Note: the PDK is modified. The flow below ran on ASAP7 with modified .lib files, in which the cells' delays, pin capacitances and power were randomly rescaled. The results are therefore not those of the original ASAP7. The other PDK files (.lef, .gds, wire RC) are unchanged.

[config.mk]
export PLATFORM = asap7
export DESIGN_NAME = seq_alu_multicycle
export DESIGN_NICKNAME = d
export VERILOG_FILES = /design/src/rtl/seq_alu_multicycle.sv
export SDC_FILE = /design/constraint.sdc
export NUM_CORES = 1
export LEC_CHECK = 0
export BUFFER_PORTS_ARGS = -buffer_cell BUFx2_ASAP7_75t_R
export CAP_MARGIN = 0
export CELL_PAD_IN_SITES_DETAIL_PLACEMENT = 1
export CELL_PAD_IN_SITES_GLOBAL_PLACEMENT = 2
export CORE_UTILIZATION = 40
export CORNER = TC
export CTS_CLUSTER_SIZE = 24
export DETAILED_ROUTE_END_ITERATION = 8
export PLACE_DENSITY = 0.81
export RECOVER_POWER = 100
export SETUP_SLACK_MARGIN = 10.0
export SLEW_MARGIN = 20
export SYNTH_ARGS = -nofsm -noshare
export SYNTH_HDL_FRONTEND = slang
export SYNTH_SLANG_ARGS = --single-unit
export TC_NLDM_LIB_FILES = /design/modified/asap7sc7p5t_AO_RVT_TT_nldm_211120.lib /design/modified/asap7sc7p5t_INVBUF_RVT_TT_nldm_220122.lib /design/modified/asap7sc7p5t_OA_RVT_TT_nldm_211120.lib /design/modified/asap7sc7p5t_SIMPLE_RVT_TT_nldm_211120.lib /design/modified/asap7sc7p5t_SEQ_RVT_TT_nldm_220123.lib
[constraint.sdc]
# times in ps, capacitances in fF
create_clock -name clk -period 610 [get_ports clk]
set_clock_uncertainty 5 [all_clocks]
set_input_delay 91.5 -clock clk [delete_from_list [all_inputs] [get_ports clk]]
set_output_delay 91.5 -clock clk [all_outputs]
set_load 10 [all_outputs]
[src/rtl/seq_alu_multicycle.sv]
// seq_alu_multicycle
//   Registered ALU with single-cycle ADD/SUB/AND/OR/XOR/SLTU and
//   multi-cycle unsigned MUL (shift-add) and DIV (restoring), one bit per clock.
//
// Ports:
//   clk     system clock, rising edge
//   rst_n   synchronous active-low reset
//   start   request, accepted only while idle
//   op      operation code, captured at accept
//   a, b    unsigned operands, captured at accept
//   result  registered 2*WIDTH-bit result, held until the next completion
//   done    one-cycle completion pulse
//   busy    high while MUL/DIV iterates
//   zero    registered result == 0
//   carry   ADD carry-out / SUB borrow, 0 for other ops
//   dz_err  last completion was a divide by zero
//
// State table:
//   S_IDLE | waiting for start; single-cycle ops complete straight from here
//   S_ITER | MUL/DIV iterating, one multiplier/quotient bit per edge
module seq_alu_multicycle #(
  parameter int WIDTH = 8
) (
  input  logic               clk,
  input  logic               rst_n,
  input  logic               start,
  input  logic [2:0]         op,
  input  logic [WIDTH-1:0]   a,
  input  logic [WIDTH-1:0]   b,
  output logic [2*WIDTH-1:0] result,
  output logic               done,
  output logic               busy,
  output logic               zero,
  output logic               carry,
  output logic               dz_err
);

  localparam logic [2:0] OP_ADD  = 3'b000;
  localparam logic [2:0] OP_SUB  = 3'b001;
  localparam logic [2:0] OP_AND  = 3'b010;
  localparam logic [2:0] OP_OR   = 3'b011;
  localparam logic [2:0] OP_XOR  = 3'b100;
  localparam logic [2:0] OP_SLTU = 3'b101;
  localparam logic [2:0] OP_MUL  = 3'b110;
  localparam logic [2:0] OP_DIV  = 3'b111;

  localparam int CW = (WIDTH > 2) ? $clog2(WIDTH) : 1;
  localparam logic [CW-1:0] CNT_LOAD = CW'(WIDTH - 1);

  typedef enum logic {S_IDLE, S_ITER} state_t;

  state_t             state_q, state_d;
  logic [CW-1:0]      cnt_q, cnt_d;
  // MUL: {partial product high half, remaining multiplier bits}
  // DIV: {partial remainder, dividend bits shifting out / quotient bits shifting in}
  logic [2*WIDTH-1:0] work_q, work_d;
  logic [WIDTH-1:0]   opnd_q, opnd_d;
  logic               is_div_q, is_div_d;
  logic [2*WIDTH-1:0] result_q, result_d;
  logic               done_q, done_d;
  logic               busy_q, busy_d;
  logic               zero_q, zero_d;
  logic               carry_q, carry_d;
  logic               dz_q, dz_d;

  logic [WIDTH:0]     add_sum;
  logic [WIDTH-1:0]   sub_diff;
  logic               a_lt_b;
  logic [WIDTH:0]     mul_sum;
  logic [2*WIDTH-1:0] mul_next;
  logic [WIDTH:0]     div_trial;
  logic [WIDTH:0]     div_diff;
  logic [2*WIDTH-1:0] div_next;
  logic [2*WIDTH-1:0] iter_next;

  always_comb begin
    add_sum  = {1'b0, a} + {1'b0, b};
    sub_diff = a - b;
    a_lt_b   = (a < b);

    // Shift-add: add the multiplicand into the high half when the current
    // multiplier LSB is set, then shift the whole register right.
    mul_sum  = {1'b0, work_q[2*WIDTH-1:WIDTH]} + (work_q[0] ? {1'b0, opnd_q} : '0);
    mul_next = {mul_sum, work_q[WIDTH-1:1]};

    // Restoring divide: bring down the next dividend bit, subtract the
    // divisor, keep the difference only if it did not borrow.
    div_trial = {work_q[2*WIDTH-1:WIDTH], work_q[WIDTH-1]};
    div_diff  = div_trial - {1'b0, opnd_q};
    if (div_diff[WIDTH])
      div_next = {div_trial[WIDTH-1:0], work_q[WIDTH-2:0], 1'b0};
    else
      div_next = {div_diff[WIDTH-1:0], work_q[WIDTH-2:0], 1'b1};

    iter_next = is_div_q ? div_next : mul_next;
  end

  always_comb begin
    state_d  = state_q;
    cnt_d    = cnt_q;
    work_d   = work_q;
    opnd_d   = opnd_q;
    is_div_d = is_div_q;
    result_d = result_q;
    done_d   = 1'b0;
    busy_d   = busy_q;
    zero_d   = zero_q;
    carry_d  = carry_q;
    dz_d     = dz_q;

    case (state_q)
      S_IDLE: begin
        if (start) begin
          done_d  = 1'b1;
          carry_d = 1'b0;
          dz_d    = 1'b0;
          case (op)
            OP_ADD: begin
              result_d = {{(WIDTH-1){1'b0}}, add_sum};
              carry_d  = add_sum[WIDTH];
            end
            OP_SUB: begin
              result_d = {{WIDTH{1'b0}}, sub_diff};
              carry_d  = a_lt_b;
            end
            OP_AND:  result_d = {{WIDTH{1'b0}}, a & b};
            OP_OR:   result_d = {{WIDTH{1'b0}}, a | b};
            OP_XOR:  result_d = {{WIDTH{1'b0}}, a ^ b};
            OP_SLTU: result_d = {{(2*WIDTH-1){1'b0}}, a_lt_b};
            default: begin
              if (op == OP_DIV && b == '0) begin
                result_d = {a, {WIDTH{1'b1}}};
                dz_d     = 1'b1;
              end else begin
                // MUL or DIV: completion deferred to the last iteration edge
                done_d   = 1'b0;
                carry_d  = carry_q;
                dz_d     = dz_q;
                is_div_d = (op == OP_DIV);
                opnd_d   = (op == OP_DIV) ? b : a;
                work_d   = {{WIDTH{1'b0}}, (op == OP_DIV) ? a : b};
                cnt_d    = CNT_LOAD;
                busy_d   = 1'b1;
                state_d  = S_ITER;
              end
            end
          endcase
          if (done_d)
            zero_d = (result_d == '0);
        end
      end
      S_ITER: begin
        work_d = iter_next;
        cnt_d  = cnt_q - 1'b1;
        if (cnt_q == '0) begin
          result_d = iter_next;
          zero_d   = (iter_next == '0);
          carry_d  = 1'b0;
          dz_d     = 1'b0;
          done_d   = 1'b1;
          busy_d   = 1'b0;
          state_d  = S_IDLE;
        end
      end
      default: state_d = S_IDLE;
    endcase
  end

  always_ff @(posedge clk) begin
    if (!rst_n) begin
      state_q  <= S_IDLE;
      cnt_q    <= '0;
      work_q   <= '0;
      opnd_q   <= '0;
      is_div_q <= 1'b0;
      result_q <= '0;
      done_q   <= 1'b0;
      busy_q   <= 1'b0;
      zero_q   <= 1'b0;
      carry_q  <= 1'b0;
      dz_q     <= 1'b0;
    end else begin
      state_q  <= state_d;
      cnt_q    <= cnt_d;
      work_q   <= work_d;
      opnd_q   <= opnd_d;
      is_div_q <= is_div_d;
      result_q <= result_d;
      done_q   <= done_d;
      busy_q   <= busy_d;
      zero_q   <= zero_d;
      carry_q  <= carry_d;
      dz_q     <= dz_d;
    end
  end

  assign result = result_q;
  assign done   = done_q;
  assign busy   = busy_q;
  assign zero   = zero_q;
  assign carry  = carry_q;
  assign dz_err = dz_q;

endmodule
[asap7_excerpts/config.mk]
# Some lines of asap7/config.mk
# The design's config.mk overrides what is set with ?=.
export DONT_USE_CELLS          = *x1p*_ASAP7* *xp*_ASAP7*
export DONT_USE_CELLS          += SDF* ICG*
export PLACE_DENSITY ?= 0.60
export MIN_ROUTING_LAYER       ?= M2
export MIN_CLK_ROUTING_LAYER   ?= M4
export MAX_ROUTING_LAYER       ?= M7
[asap7_excerpts/tech.lef]
# Some lines of asap7/lef/asap7_tech_1x_201209.lef
LAYER M2
  TYPE ROUTING ;
  DIRECTION HORIZONTAL ;
  WIDTH 0.018 ;
  PITCH 0.045 0.036 ;
END M2
LAYER M3
  TYPE ROUTING ;
  DIRECTION VERTICAL ;
  PITCH 0.036 ;
  WIDTH 0.018 ;
END M3
LAYER M4
  TYPE ROUTING ;
  DIRECTION HORIZONTAL ;
  PITCH 0.048 ;
  WIDTH 0.024 ;
END M4
LAYER M5
  TYPE ROUTING ;
  DIRECTION VERTICAL ;
  PITCH 0.048 ;
  WIDTH 0.024 ;
END M5
LAYER M6
  TYPE ROUTING ;
  DIRECTION HORIZONTAL ;
  PITCH 0.064 ;
  WIDTH 0.032 ;
END M6
LAYER M7
  TYPE ROUTING ;
  DIRECTION VERTICAL ;
  PITCH 0.064 ;
  WIDTH 0.032 ;
  TYPE ROUTING ;
  DIRECTION VERTICAL ;
END M7
# Some lines of asap7/lef/asap7sc7p5t_28_R_1x_220121a.lef
SITE asap7sc7p5t
  CLASS CORE ;
  SIZE 0.054 BY 0.270 ;
END asap7sc7p5t
[asap7_excerpts/setRC.tcl]
# Some lines of asap7/setRC.tcl
# Resistance in kohm and capacitance in fF, per um of wire. Final timing uses extracted values instead.
set_layer_rc -layer M2 -resistance 4.62311E-02 -capacitance 1.84542E-01
set_layer_rc -layer M3 -resistance 3.63251E-02 -capacitance 1.53955E-01
set_layer_rc -layer M4 -resistance 2.03083E-02 -capacitance 1.89434E-01
set_layer_rc -layer M5 -resistance 1.93005E-02 -capacitance 1.71593E-01
set_layer_rc -layer M6 -resistance 1.18619E-02 -capacitance 1.76146E-01
set_layer_rc -layer M7 -resistance 1.25311E-02 -capacitance 1.47030E-01
set_wire_rc -signal -resistance 3.23151E-02 -capacitance 1.73323E-01
set_wire_rc -clock -resistance 5.13971E-02 -capacitance 1.44549E-01
[asap7_excerpts/modified/cells.lib]
/* Modified .lib (not the original ASAP7 values) */
/* An excerpt, not the whole library; the values are the modified ones that the flow read. It holds,
   for a selection of cell families, the type with the most instances after synthesis of the first
   run. Some cells of the worst setup path after synthesis of the first run are included. Some of
   that path's arcs have their delay table, with only the index points near the path's slews and
   loads. Of an arc's conditions, only those that set its delay on the path are kept. Further tables
   are examples, with their first few index points only. Units and nominal conditions, the same in
   each file, are given once. Other cells, attributes and tables are omitted. */
/* /design/modified/asap7sc7p5t_AO_RVT_TT_nldm_211120.lib (modified) */
library (asap7sc7p5t_AO_RVT_TT_nldm_211120) {
  delay_model : table_lookup;
  capacitive_load_unit (1,ff);
  leakage_power_unit : "1pW";
  time_unit : "1ps";
  voltage_unit : "1V";
  nom_voltage : 0.7;
  lu_table_template (delay_template_7x7_x1) {
    variable_1 : input_net_transition;
    variable_2 : total_output_net_capacitance;
  }
  power_lut_template (power_template_7x7_x1) {
    variable_1 : input_transition_time;
    variable_2 : total_output_net_capacitance;
  }
  cell (AO21x1_ASAP7_75t_R) {
    area : 0.08748;
    leakage_power () {
      value : 148.026;
    }
    pin (Y) {
      direction : output;
      function : "(A1 * A2) + (B)";
      internal_power () {
        related_pin : "B";
        when : "(!A1 * !A2)";
        rise_power (power_template_7x7_x1) {
          index_1 ("5, 10");
          index_2 ("0.72, 1.44");
          values ( \
            "0.0525574, 0.0546655", \
            "0.0503942, 0.0523832" \
          );
        }
      }
    }
    pin (A1) {
      direction : input;
      capacitance : 0.428139;
    }
    pin (A2) {
      direction : input;
      capacitance : 0.438915;
    }
    pin (B) {
      direction : input;
      capacitance : 0.439467;
    }
  }
  cell (AO221x1_ASAP7_75t_R) {
    area : 0.1458;
    pin (Y) {
      direction : output;
      function : "(A1 * A2) + (B1 * B2) + (C)";
      timing () {
        related_pin : "B2";
        timing_sense : positive_unate;
        timing_type : combinational;
        when : "(A1 * !A2 * B1 * !C)";
        cell_fall (delay_template_7x7_x1) {
          index_1 ("10, 20");
          index_2 ("1.44, 2.88");
          values ( \
            "26.5049, 31.3857", \
            "28.8483, 33.7284" \
          );
        }
      }
    }
    pin (A1) {
      direction : input;
      capacitance : 0.363371;
    }
    pin (A2) {
      direction : input;
      capacitance : 0.336957;
    }
    pin (B1) {
      direction : input;
      capacitance : 0.398734;
    }
    pin (B2) {
      direction : input;
      capacitance : 0.373415;
    }
    pin (C) {
      direction : input;
      capacitance : 0.370877;
    }
  }
}
/* /design/modified/asap7sc7p5t_INVBUF_RVT_TT_nldm_220122.lib (modified) */
library (asap7sc7p5t_INVBUF_RVT_TT_nldm_211120) {
  lu_table_template (delay_template_7x7_x1) {
    variable_1 : input_net_transition;
    variable_2 : total_output_net_capacitance;
  }
  cell (BUFx2_ASAP7_75t_R) {
    area : 0.0729;
    leakage_power () {
      value : 233.288;
    }
    pin (Y) {
      direction : output;
      function : "A";
      timing () {
        related_pin : "A";
        timing_sense : positive_unate;
        timing_type : combinational;
        cell_rise (delay_template_7x7_x1) {
          index_1 ("5, 10, 20");
          index_2 ("2.88, 5.76, 11.52");
          values ( \
            "17.2155, 22.2949, 32.019", \
            "18.6676, 23.84, 33.5063", \
            "21.4326, 26.4895, 36.1535" \
          );
        }
      }
    }
    pin (A) {
      direction : input;
      capacitance : 0.512908;
    }
  }
  cell (INVx1_ASAP7_75t_R) {
    area : 0.04374;
    leakage_power () {
      value : 90.5511;
    }
    pin (Y) {
      direction : output;
      function : "!A";
      timing () {
        related_pin : "A";
        timing_sense : negative_unate;
        timing_type : combinational;
        cell_fall (delay_template_7x7_x1) {
          index_1 ("20, 40, 80");
          index_2 ("0.72, 1.44, 2.88");
          values ( \
            "9.60079, 12.7056, 17.4816", \
            "12.6055, 16.9315, 23.354", \
            "16.4896, 22.532, 31.5368" \
          );
        }
      }
    }
    pin (A) {
      direction : input;
      capacitance : 0.669522;
    }
  }
}
/* /design/modified/asap7sc7p5t_OA_RVT_TT_nldm_211120.lib (modified) */
library (asap7sc7p5t_OA_RVT_TT_nldm_211120) {
  lu_table_template (delay_template_7x7_x1) {
    variable_1 : input_net_transition;
    variable_2 : total_output_net_capacitance;
  }
  power_lut_template (power_template_7x7_x1) {
    variable_1 : input_transition_time;
    variable_2 : total_output_net_capacitance;
  }
  cell (OA21x2_ASAP7_75t_R) {
    area : 0.10206;
    leakage_power () {
      value : 245.394;
    }
    pin (Y) {
      direction : output;
      function : "(A1 * B) + (A2 * B)";
      internal_power () {
        related_pin : "B";
        when : "(!A1 * A2)";
        rise_power (power_template_7x7_x1) {
          index_1 ("5, 10");
          index_2 ("1.44, 2.88");
          values ( \
            "0.0995466, 0.104357", \
            "0.0974243, 0.10209" \
          );
        }
      }
    }
    pin (A1) {
      direction : input;
      capacitance : 0.504762;
    }
    pin (A2) {
      direction : input;
      capacitance : 0.532251;
    }
    pin (B) {
      direction : input;
      capacitance : 0.521115;
    }
  }
  cell (OA33x2_ASAP7_75t_R) {
    area : 0.1458;
    pin (Y) {
      direction : output;
      function : "(A1 * B1) + (A1 * B2) + (A1 * B3) + (A2 * B1) + (A2 * B2) + (A2 * B3) + (A3 * B1) + (A3 * B2) + (A3 * B3)";
      timing () {
        related_pin : "B2";
        timing_sense : positive_unate;
        timing_type : combinational;
        when : "(A1 * !A2 * !A3 * !B1 * !B3)";
        cell_fall (delay_template_7x7_x1) {
          index_1 ("10, 20, 40");
          index_2 ("1.44, 2.88");
          values ( \
            "32.2561, 36.2424", \
            "34.0899, 38.069", \
            "38.2355, 42.2616" \
          );
        }
      }
    }
    pin (A1) {
      direction : input;
      capacitance : 0.469335;
    }
    pin (A2) {
      direction : input;
      capacitance : 0.442105;
    }
    pin (A3) {
      direction : input;
      capacitance : 0.500901;
    }
    pin (B1) {
      direction : input;
      capacitance : 0.499464;
    }
    pin (B2) {
      direction : input;
      capacitance : 0.481824;
    }
    pin (B3) {
      direction : input;
      capacitance : 0.532412;
    }
  }
}
/* /design/modified/asap7sc7p5t_SIMPLE_RVT_TT_nldm_211120.lib (modified) */
library (asap7sc7p5t_SIMPLE_RVT_TT_nldm_211120) {
  lu_table_template (delay_template_7x7_x1) {
    variable_1 : input_net_transition;
    variable_2 : total_output_net_capacitance;
  }
  cell (AND2x2_ASAP7_75t_R) {
    area : 0.08748;
    leakage_power () {
      value : 244.151;
    }
    pin (Y) {
      direction : output;
      function : "(A * B)";
      timing () {
        related_pin : "A";
        timing_sense : positive_unate;
        timing_type : combinational;
        cell_fall (delay_template_7x7_x1) {
          index_1 ("10, 20, 40");
          index_2 ("1.44, 2.88");
          values ( \
            "22.594, 25.9518", \
            "26.4364, 29.6728", \
            "33.3426, 36.6722" \
          );
        }
      }
    }
    pin (A) {
      direction : input;
      capacitance : 0.536492;
    }
    pin (B) {
      direction : input;
      capacitance : 0.584217;
    }
  }
  cell (MAJx2_ASAP7_75t_R) {
    area : 0.13122;
    leakage_power () {
      value : 271.365;
    }
    pin (Y) {
      direction : output;
      function : "(A * B) + (A * C) + (B * C)";
      timing () {
        related_pin : "C";
        timing_sense : positive_unate;
        timing_type : combinational;
        when : "(!A * B)";
        cell_fall (delay_template_7x7_x1) {
          index_1 ("5, 10, 20, 40");
          index_2 ("1.44, 2.88");
          values ( \
            "33.6072, 38.011", \
            "35.622, 40.031", \
            "39.1916, 43.6017", \
            "45.659, 50.0552" \
          );
        }
      }
    }
    pin (A) {
      direction : input;
      capacitance : 0.621523;
    }
    pin (B) {
      direction : input;
      capacitance : 1.17282;
    }
    pin (C) {
      direction : input;
      capacitance : 0.99737;
    }
  }
  cell (NAND2x1_ASAP7_75t_R) {
    area : 0.08748;
    leakage_power () {
      value : 86.6737;
    }
    pin (Y) {
      direction : output;
      function : "(!A) + (!B)";
    }
    pin (A) {
      direction : input;
      capacitance : 0.772343;
    }
    pin (B) {
      direction : input;
      capacitance : 0.772458;
    }
  }
  cell (NAND2x2_ASAP7_75t_R) {
    area : 0.1458;
    pin (Y) {
      direction : output;
      function : "(!A) + (!B)";
      timing () {
        related_pin : "A";
        timing_sense : negative_unate;
        timing_type : combinational;
        cell_rise (delay_template_7x7_x1) {
          index_1 ("10, 20");
          index_2 ("1.44, 2.88, 5.76");
          values ( \
            "14.6418, 18.2954, 25.4858", \
            "19.0882, 22.8018, 29.9338" \
          );
        }
      }
    }
    pin (A) {
      direction : input;
      capacitance : 1.4992;
    }
    pin (B) {
      direction : input;
      capacitance : 1.59083;
    }
  }
  cell (NOR2x1_ASAP7_75t_R) {
    area : 0.08748;
    leakage_power () {
      value : 128.018;
    }
    pin (Y) {
      direction : output;
      function : "(!A * !B)";
      timing () {
        related_pin : "A";
        timing_sense : negative_unate;
        timing_type : combinational;
        cell_rise (delay_template_7x7_x1) {
          index_1 ("5, 10, 20");
          index_2 ("0.72, 1.44");
          values ( \
            "7.40693, 9.64603", \
            "8.60691, 10.8637", \
            "10.5121, 13.0233" \
          );
        }
      }
    }
    pin (A) {
      direction : input;
      capacitance : 0.821115;
    }
    pin (B) {
      direction : input;
      capacitance : 0.834088;
    }
  }
  cell (OR3x1_ASAP7_75t_R) {
    area : 0.08748;
    leakage_power () {
      value : 153.119;
    }
    pin (Y) {
      direction : output;
      function : "(A) + (B) + (C)";
    }
    pin (A) {
      direction : input;
      capacitance : 0.431802;
    }
    pin (B) {
      direction : input;
      capacitance : 0.403735;
    }
    pin (C) {
      direction : input;
      capacitance : 0.403944;
    }
  }
  cell (OR5x1_ASAP7_75t_R) {
    area : 0.11664;
    pin (Y) {
      direction : output;
      function : "(A) + (B) + (C) + (D) + (E)";
      timing () {
        related_pin : "C";
        timing_sense : positive_unate;
        timing_type : combinational;
        cell_fall (delay_template_7x7_x1) {
          index_1 ("5, 10");
          index_2 ("0.72, 1.44, 2.88");
          values ( \
            "39.592, 43.7691, 50.4383", \
            "40.6012, 44.762, 51.4506" \
          );
        }
      }
    }
    pin (A) {
      direction : input;
      capacitance : 0.377163;
    }
    pin (B) {
      direction : input;
      capacitance : 0.342857;
    }
    pin (C) {
      direction : input;
      capacitance : 0.341644;
    }
    pin (D) {
      direction : input;
      capacitance : 0.342104;
    }
    pin (E) {
      direction : input;
      capacitance : 0.369339;
    }
  }
  cell (XNOR2x2_ASAP7_75t_R) {
    area : 0.16038;
    leakage_power () {
      value : 309.863;
    }
    pin (Y) {
      direction : output;
      function : "(A * B) + (!A * !B)";
      timing () {
        related_pin : "A";
        timing_sense : positive_unate;
        timing_type : combinational;
        when : "B";
        cell_rise (delay_template_7x7_x1) {
          index_1 ("5, 10");
          index_2 ("1.44, 2.88, 5.76");
          values ( \
            "20.3331, 23.7646, 29.6576", \
            "21.4052, 24.8363, 30.7304" \
          );
        }
      }
    }
    pin (A) {
      direction : input;
      capacitance : 1.02129;
    }
    pin (B) {
      direction : input;
      capacitance : 0.987365;
    }
  }
}
/* /design/modified/asap7sc7p5t_SEQ_RVT_TT_nldm_220123.lib (modified) */
library (asap7sc7p5t_SEQ_RVT_TT_nldm_220123) {
  lu_table_template (delay_template_7x7) {
    variable_1 : input_net_transition;
    variable_2 : total_output_net_capacitance;
  }
  power_lut_template (passive_power_template_7x1) {
    variable_1 : input_transition_time;
  }
  cell (DFFHQNx1_ASAP7_75t_R) {
    area : 0.2916;
    leakage_power () {
      value : 273.387;
    }
    pin (QN) {
      direction : output;
      function : "IQN";
      timing () {
        related_pin : "CLK";
        timing_sense : non_unate;
        timing_type : rising_edge;
        cell_rise (delay_template_7x7) {
          index_1 ("5, 10");
          index_2 ("0.72, 1.44");
          values ( \
            "54.3873, 60.0399", \
            "56.3891, 62.0481" \
          );
        }
      }
    }
    pin (CLK) {
      direction : input;
      capacitance : 0.460494;
      internal_power () {
        when : "(!D * !QN)";
        fall_power (passive_power_template_7x1) {
          index_1 ("5, 10");
          values ( \
            "0.573837, 0.570405" \
          );
        }
      }
    }
    pin (D) {
      direction : input;
      capacitance : 0.542057;
    }
    ff (IQN,IQNN) {
      clocked_on : "CLK";
      next_state : "!D";
    }
  }
}
# results with the modified .lib
# Word level (Yosys, flattened, before mapping)
# Cells that the tools add are included.
# W data, S select, Z words.
# word_totals
inputBits,22
memories,0
latch_bits,0
romBits,0
ramBits,0
out_inout_bits,21
reg_bits,50
word_cells,100
# classes
reduce_logical,15
bitwise_logic,6
addsub,5
mul,0
mux,49
shifts,0
div_mod_pow,0
eq_ne,13
order_cmp,1
# ops
operator,n
$mux W16,10
$pmux W16 S6,1
$pmux W16 S2,2
$logic_not A16 Y1,2
$mux W8,3
$mux W1,22
$add A8 B8 Y9,2
$pmux W1 S2,6
$reduce_and A3 Y1,4
$eq A3 B3 Y1 const B,3
$mux W3,3
$sub A9 B8 Y9,1
$and A8 B8 Y8,1
$logic_not A8 Y1,1
$lt A8 B8 Y1,1
$ne A2 B2 Y1 const B,4
$or A8 B8 Y8,1
$reduce_and A4 Y1,2
$sub A8 B8 Y8,1
$xor A8 B8 Y8,1
$eq A3 B2 Y1 const B,2
$logic_not A3 Y1,2
$pmux W3 S2,1
$reduce_or A6 Y1,1
10 further kinds,12

# Logic depth before layout (Yosys ltp)
# Gate-level depths: netlist of the first run.
# depth
ltp_word,10
depth_mapped,14
ltp_nobuf,13

# Worst setup path after synthesis of the first run
# Ideal clock, no wire load.
# synth_timing
path_kind,input to register
start,input a[0]
end,"register zero_q, in the netlist zero"
cell_stages,13
path_slack_ps,151.5
setup_time_ps,23.8
path_buffers,1
arrival_time_ps,429.7
path_cell_list,BUFx2 > INVx1 > AND2x2 > FAx1 > INVx1 > MAJx2 > AO221x1 > AND2x2 > MAJx2 > AO31x2 > OR5x1 > OA33x2 > NAND2x2
# synth_via
elab_chain_cells,8
elab_cells_between_ends,14
cone_classes,2 x add/sub; 1 x order compare; 7 x mux; 3 x bitwise; 1 x reduce/logical
# synth_lines
item,line_no,rtl
from (decl),28,"input logic [WIDTH-1:0] a,"
$sub A8 B8 Y8 (tied with other cells),78,sub_diff = a - b;
$pmux W16 S6 *,117,case (op)
$mux W16 *,113,if (start) begin
$mux W16 *,111,case (state_q)
$logic_not A16 Y1 *,149,zero_d = (result_d == '0);
$mux W1 *,148,if (done_d)
$mux W1 *,113,
$pmux W1 S2 *,111,
to (signal assigned),191,zero_q <= zero_d;
to (decl),62,"logic zero_q, zero_d;"
# Every way passes the cells marked *; elsewhere a longest branch is shown, timed or not. The select of a mux whose other input is x is not followed.
# A chain may end at the register's enable or synchronous reset.

# Worst setup path in the final report of the first run
# layout_timing
start,register opnd_q[0]
end,"register zero_q, in the netlist zero"
# layout_via
elab_chain_cells,6
elab_cells_between_ends,8
cone_classes,2 x add/sub; 5 x mux; 1 x reduce/logical
# layout_lines
item,line_no,rtl
from (decl),57,"logic [WIDTH-1:0] opnd_q, opnd_d;"
from (signal assigned),186,opnd_q <= opnd_d;
$sub A9 B8 Y9 or $mux W8 (tied branches),"89, 83",
$mux W16 or $add A8 B8 Y9 (tied branches),"90, 83",
$mux W16 *,95,iter_next = is_div_q ? div_next : mul_next;
$logic_not A16 Y1 *,157,zero_d = (iter_next == '0);
$mux W1 *,155,if (cnt_q == '0) begin
$pmux W1 S2 *,111,
# Marked as above.

# The excerpt's cells in the synthesized netlist of the first run
# synth_cells_by_type
lib_cell,n,area_um2
AO21x1,68,5.949
INVx1,67,2.931
AND2x2,56,4.899
BUFx2,54,3.937
DFFHQNx1,50,14.580
OA21x2,49,5.001
NAND2x1,37,3.237
NOR2x1,27,2.362
OR3x1,24,2.100
XNOR2x2,18,2.887
AO221x1,17,2.479
MAJx2,15,1.968
OR5x1,5,0.583
NAND2x2,2,0.292
OA33x2,1,0.146
types not in the excerpt (34),190,24.626
total,680,77.974

# Slew, load and delay along the worst setup path after synthesis of the first run
# Ideal clock, no wire load.
# synth_path_start
path_kind,input to register
input_arrival_ps,91.5
# synth_arcs
lib_cell,pins,edge_in_out,in_slew_ps,fanout,load_cap_fF,cell_delay_ps
BUFx2,A->Y,rise->rise,0.0,8,5.27,19.9
INVx1,A->Y,rise->fall,22.5,3,1.98,15.1
AND2x2,B->Y,fall->fall,17.3,1,1.55,24.6
FAx1,CI->CON,fall->rise,10.8,2,1.11,29.1
INVx1,A->Y,rise->fall,51.1,2,1.32,17.7
MAJx2,C->Y,fall->fall,19.6,2,1.37,38.8
AO221x1,B2->Y,fall->fall,14.9,3,1.87,29.1
AND2x2,A->Y,fall->fall,16.2,1,1.00,24.0
MAJx2,C->Y,fall->fall,9.0,2,1.78,36.2
AO31x2,A3->Y,fall->fall,16.8,2,0.78,18.1
OR5x1,C->Y,fall->fall,5.9,1,0.48,38.4
OA33x2,B2->Y,fall->fall,13.2,1,1.44,32.9
NAND2x2,A->Y,fall->rise,14.4,1,0.54,14.3
# synth_path_end
arrival_time_ps,429.7
required_time_ps,581.2
path_slack_ps,151.5

# results with the modified .lib
==> results.cfg, run 1 <==
[critical_path]
critPathRequiredTime_ps = 642
cp_slowest_cell = DFFHQNx1
cpPeakStageDelay_ps = 89
path_cells = INVx1 -> AND2x2 -> FAx1 -> INVx2 -> MAJx2 -> AO221x1 -> NAND3x1 -> AND5x1 -> AOI221x1 -> OR5x1 -> OR5x1 -> NAND2x2
end_kind = register
path_class = register to register
cp_num_cells = 12
worst-r2r-setup-slack_ps = 109
path_buf_inv = 2
cp.arrival_ps = 533
r2r_cells = 12
cp_top_family = simple AND/OR/NAND/NOR gates
crit_path_max_fanout = 7
crit_top_cell = OR5x1
start_kind = register

[final_layout]
fill_cells = 1262
drive_gt1_frac = 0.400
antennaDiodeCount = 0
syn2layout_area_growth_pct = 3.07
nets = 699

[sta]
setup_slack_ps = 109
tns_ps = 0
worst_pin_slew_ps = 164
hold_viol = 0
fin_crit_ps = 501
max_slew_margin = 0.486
period_share = 0.821
maxSlewViolCount = 0
setup_viol = 0
grt_setup_unrepaired = false
max_freq_mhz = 2000

[detailed_routing]
initialDrtViolationCount = 165
vias = 6229
viasPerCell = 8.05
wl_mm = 2.07
wl_per_cell_um = 2.67
ant_nets = 0
firstDrtPassIters = 4
drc_errors = 0

[cts]
insertion_delay_ps = 51
cts.sinks = 50
cts_hold_buf = 0
cts_buffers = 5
cts_setup_buffers = 0
clk_pin_slew_worst_paths_ps = 26
cts_tree = done
htree_levels = 2
cts_resized = 0
clock-root-buffer = BUFx4
clock_path_buffers = 2

[status]
run_status = completed

[yosys]
ys_seq_area_frac = 0.187
syn_inst = 680
ys_async_sr_fraction = 0
synth_ff_type = DFFHQNx1
synth_area_um2 = 78.0
syn_area_per_cell_um2 = 0.115
synth_nets = 708
ys_ff_latch = 50
yosysWarnings = 1
synth.distinct_cells = 49

[placement]
hpwlAfterDp_mm = 1.60
place_ws_ps = 116
gp_congestion = 0.592
portBuffers = 42

[worst_hold_path]
whs_path_depth = 2
hp-class = register to register

[grt]
grt_max_degree = 39
grt-ovfl-total = 0
grtUsageTotal = 0.0957
grt_pass1_vias = 5810
grt_pass1_wl_mm = 3.17

[pwr]
vdd_drop_max_mv = 1.05
p_leak_nw = 98.2
p_total_mw = 0.273
power_density_nw_per_um2 = 3390

[die]
core_area_um2 = 192
die_h_um = 16.0
die_area_um2 = 255
die_w_um = 16.0
num_rows = 51
ios = 43
initial_core_util = 0.406

[flow_run]
max_cap_viol_count = 0
[final timing paths]
kind / startpoint / endpoint
setup / recovery: opnd_q[0] / zero
hold / removal: busy / busy
setup reg to reg: opnd_q[0] / zero
hold reg to reg: busy / busy
[power breakdown]
| part | switching [mW] | internal, mW |
|---|---|---|
| clock network | 0.0328 | 0.0273 |
| registers | 0.00647 | 0.105 |
| logic | 0.0648 | 0.0365 |
| total | 0.104 | 0.169 |
[logic make-up after synthesis]
| logic type | Yosys count | share of synthesized area |
|---|---|---|
| AO/OA/AOI/OAI | 230 | 0.346 |
| adder cells (fa/ha/maj) | 22 | 0.0428 |
| AND/OR/NAND/NOR | 219 | 0.265 |
| XOR/XNOR | 28 | 0.0576 |
| flip-flops | 50 | 0.187 |
| buffers and inverters | 131 | 0.102 |
[cell type report]
class                   instances  area (um^2)  area share
clock buffers                   7         1.02      0.0127
inverters                      70         3.15      0.0392
flip-flops and latches         50         14.6       0.181
repair buffers                 45         3.30      0.0410
well taps                     102         2.97      0.0370
multi-input cells             499         55.3       0.688
clock inverters                 1       0.0729    0.000907
[sequential cells by signal, indices dropped and copies added, names as in the netlist]
name,cells
busy,1
carry,1
cnt_q,3
done,1
dz_err,1
is_div_q,1
opnd_q,8
result,16
state_q,1
work_q,16
zero,1
[cell usage after synthesis, types with 2 or more instances]
cell type	count	area, um^2
OA21x2	49	5.00
AND5x1	3	0.350
BUFx3	3	0.262
AO22x1	5	0.656
OR5x1	5	0.583
NOR2x1	27	2.36
AOI211x1	12	2.10
OR2x2	15	1.31
NAND3x1	4	0.642
AO221x1	17	2.48
BUFx2	54	3.94
NAND2x1	37	3.24
AOI221x1	6	1.22
OR3x1	24	2.10
OR4x1	8	0.816
AO31x2	2	0.467
AO21x1	68	5.95
AO32x1	4	0.467
NAND2x2	2	0.292
MAJx2	15	1.97
INVx1	67	2.93
OA22x2	2	0.292
AND2x2	56	4.90
DFFHQNx1	50	14.6
NOR3x1	2	0.321
XNOR2x2	18	2.89
OA211x2	33	3.85
AND4x1	4	0.408
AOI21x1	8	0.933
XOR2x2	10	1.60
AOI22x1	6	0.875
FAx1	6	1.22
AO211x2	3	0.700
BUFx6f	4	0.583
OAI21x1	10	1.17
OAI22x1	2	0.292
AND3x1	27	2.36
[tightest hold or removal path, stage by stage (launching register included)]
cell and delay [ps]:
DFFHQNx1 65, OA21x2 22, NOR2x1 6
[cells in the final DEF (no fill, tap or decap), drive strengths merged, types with 3 or more instances in the layout]
cell type	count
AND2	57
AO22	5
AOI221	6
NOR3	3
NAND3	5
NOR2	27
AND3	27
AOI211	12
AOI21	8
OA211	33
MAJ	16
DFFHQN	50
AO211	3
AO21	68
AOI22	6
OR5	5
AO32	4
AND4	5
OR4	8
INV	71
AO221	17
OA21	49
BUF	52
OR3	24
OAI21	10
XNOR2	18
FA	6
NAND2	39
AND5	3
OR2	16
XOR2	10
[layer usage]
metal / share of wire / global-route usage / routed length (um) / vias up
M1: - / - / - / 2358
M2: 0.42 / 0.230 / 862 / 3545
M3: 0.50 / 0.197 / 1030 / 296
M4: 0.070 / 0.0207 / 145 / 30
M5: 0.015 / 0.0133 / 30 / 0
M6: 0 / 0 / 0 / 0
M7: 0 / 0 / 0 / -
[per-stage QoR]
step | cell area (um^2) | std cells | utilization | hold slack (ps)
2_1_floorplan | 78.0 | 680 | - | 61.8
3_3_place_gp | 79.5 | 766 | 0.414 | 66.6
3_5_place_dp | 79.5 | 766 | 0.414 | 67.5
4_1_cts | 80.6 | 774 | 0.420 | 67.3
5_1_grt | 80.4 | 774 | 0.419 | 68.8
6_report | 80.4 | 774 | 0.419 | 66.8
(Power assumes the default switching activity.)
==> run 2: changes to the inputs <==
--- a/config.mk
+++ b/config.mk
@@ -9,11 +9,11 @@
 export CAP_MARGIN = 0
 export CELL_PAD_IN_SITES_DETAIL_PLACEMENT = 1
 export CELL_PAD_IN_SITES_GLOBAL_PLACEMENT = 2
-export CORE_UTILIZATION = 40
+export CORE_UTILIZATION = 36
 export CORNER = TC
 export CTS_CLUSTER_SIZE = 24
 export DETAILED_ROUTE_END_ITERATION = 8
-export PLACE_DENSITY = 0.81
+export PLACE_DENSITY = 0.77
 export RECOVER_POWER = 100
 export SETUP_SLACK_MARGIN = 10.0
 export SLEW_MARGIN = 20
==> constraint.sdc (replaced) <==
# times in ps, capacitances in fF
create_clock -name clk -period 460 [get_ports clk]
set_clock_uncertainty 5 [all_clocks]
set_input_delay 69 -clock clk [delete_from_list [all_inputs] [get_ports clk]]
set_output_delay 69 -clock clk [all_outputs]
set_load 10 [all_outputs]
# results with the modified .lib
==> run 2 against run 1 <==
  * Setup slack got worse by 96 ps
  * Design area rose by 3.9%
  * First-iteration DRC count fell by 22%
  * Fmax increased by 12%
  * Die area grew 9.7%
  * Critical path depth did not move
  * Global-route usage decreased by 0.27 points
  * Core utilization fell by 2.9 points
  * Via count is 4.0% higher
  * Largest cell class unchanged
  * Register-to-register slack worse by 96 ps
  * Highest routed layer unchanged
  * Sequential power rose by 30%
  * Clock power rose by 8.7%
==> results.cfg, run 2 (synthesis results as in run 1) <==
[detailed_routing]
drc_errors = 0
wl_mm = 2.18
firstDrtPassIters = 4
viasPerCell = 7.93
ant_nets = 0
wl_per_cell_um = 2.67
vias = 6478
initialDrtViolationCount = 128

[critical_path]
path_cells = BUFx6f -> OR4x1 -> OR2x2 -> NAND3x1 -> FAx1 -> XOR2x2 -> XNOR2x2 -> OA22x2 -> OA211x2 -> AO211x2 -> OR5x1 -> NAND2x2
crit_path_max_fanout = 5
start_kind = register
cp_slowest_cell = DFFHQNx1
path_buf_inv = 1
cp.arrival_ps = 481
path_class = register to register
cpPeakStageDelay_ps = 74
critPathRequiredTime_ps = 494
end_kind = register
cp_top_family = simple AND/OR/NAND/NOR gates

[worst_hold_path]
hp-class = input port to register

[status]
run_status = completed

[sta]
max_freq_mhz = 2230
max_slew_margin = 0.597
grt_setup_unrepaired = true
tns_ps = 0
period_share = 0.973
setup_viol = 0
fin_crit_ps = 448
maxSlewViolCount = 0
worst_pin_slew_ps = 129
hold_viol = 0

[grt]
grt_pass1_vias = 6058
grt-ovfl-total = 0
grt_pass1_wl_mm = 3.32
grtUsageTotal = 0.0930
grt_max_degree = 38

[pwr]
power_density_nw_per_um2 = 4230
swShare = 0.404
p_seq_frac = 0.408
p_leak_nw = 107
p_clk_frac = 0.185
vdd_drop_max_mv = 1.64
comb_power_share = 0.407
p_sw_mw = 0.143
p_total_mw = 0.353
p_int_mw = 0.210

[cts]
clk_pin_slew_worst_paths_ps = 27
clock_path_buffers = 2
cts_buffers = 5
htree_levels = 2
clock-root-buffer = BUFx4
insertion_delay_ps = 51
cts_hold_buf = 0
cts_tree = done
cts.sinks = 50

[final_layout]
syn2layout_area_growth_pct = 7.12
utilization = 0.390
drive_gt1_frac = 0.434
fin_area_um2 = 83.5
antennaDiodeCount = 0
nets = 736
layout_common_cells = INVx1, AO21x1, AND2x2, BUFx2, DFFHQNx1
finalNonFillerCells = 817

[die]
die_h_um = 16.7
core_area_um2 = 214
ios = 43
num_rows = 54
initial_core_util = 0.364
die_w_um = 16.7
die_area_um2 = 279

[placement]
dpl.cell_count = 808
hpwlAfterDp_mm = 1.70
portBuffers = 42
gp_congestion = 0.587
postPlaceCellArea_um2 = 82.9

[flow_run]
max_cap_viol_count = 0
run 2: cell type report:
class | instances | area, um^2
clock buffer | 5 | 0.510
clock inverter | 3 | 0.233
fill | 1377 | 131
inverter | 70 | 3.15
multi-input combinational | 499 | 55.4
sequential | 50 | 14.6
tap | 108 | 3.15
timing repair buffer | 82 | 6.49
run 2: worst paths after layout:
kind / startpoint / end / slack [ps] / cells after the start
hold reg to reg: busy / busy / 67 / 2
setup / recovery: opnd_q[0] / zero / 12 / 12
hold / removal: rst_n / done / 40 / 3
setup reg to reg: opnd_q[0] / zero / 12 / 12
run 2: per-layer routing:
metal  wire [um]  track usage
M2           939        0.230
M7             0            0
M4           156       0.0188
M3          1060        0.189
M5            26       0.0114
M6             0            0
run 2: power groups by stage:
| stage | Sequential (mW) | Combinational (mW) | Clock, mW |
|---|---|---|---|
| global placement | 0.150 | 0.142 | 0 |
| finish | 0.144 | 0.144 | 0.0653 |
| floorplan | 0.150 | 0.119 | 0 |
| global route | 0.145 | 0.151 | 0.0691 |
| detailed placement | 0.150 | 0.143 | 0 |
| CTS | 0.144 | 0.144 | 0.0659 |
run 2: what timing repair did:
item	in CTS	in global routing
setup buffers	0	1
resized for setup	0	2
endpoints found under the setup margin	1	1
endpoints found under the hold margin	0	0
pin swaps	1	2
run 2: through the flow:
| stage | hold WS (ps) | setup slack, ps |
|---|---|---|
| finish | 40.2 | 12.5 |
| global route | 41.7 | 2.92 |
| CTS | 41.6 | 10.6 |
| detailed placement | 64.7 | 1.27 |
| global placement | 63.9 | 5.75 |
| floorplan | 61.8 | 8.29 |
run 2: worst reg2reg max path: cells and delay by family (launching register included):
kind / cells / stage delay, ps
compound gates: 3 / 69
simple gates: 5 / 149
flops: 1 / 74
buf+inv: 1 / 23
fa+ha+maj: 1 / 44
xor+xnor: 2 / 72
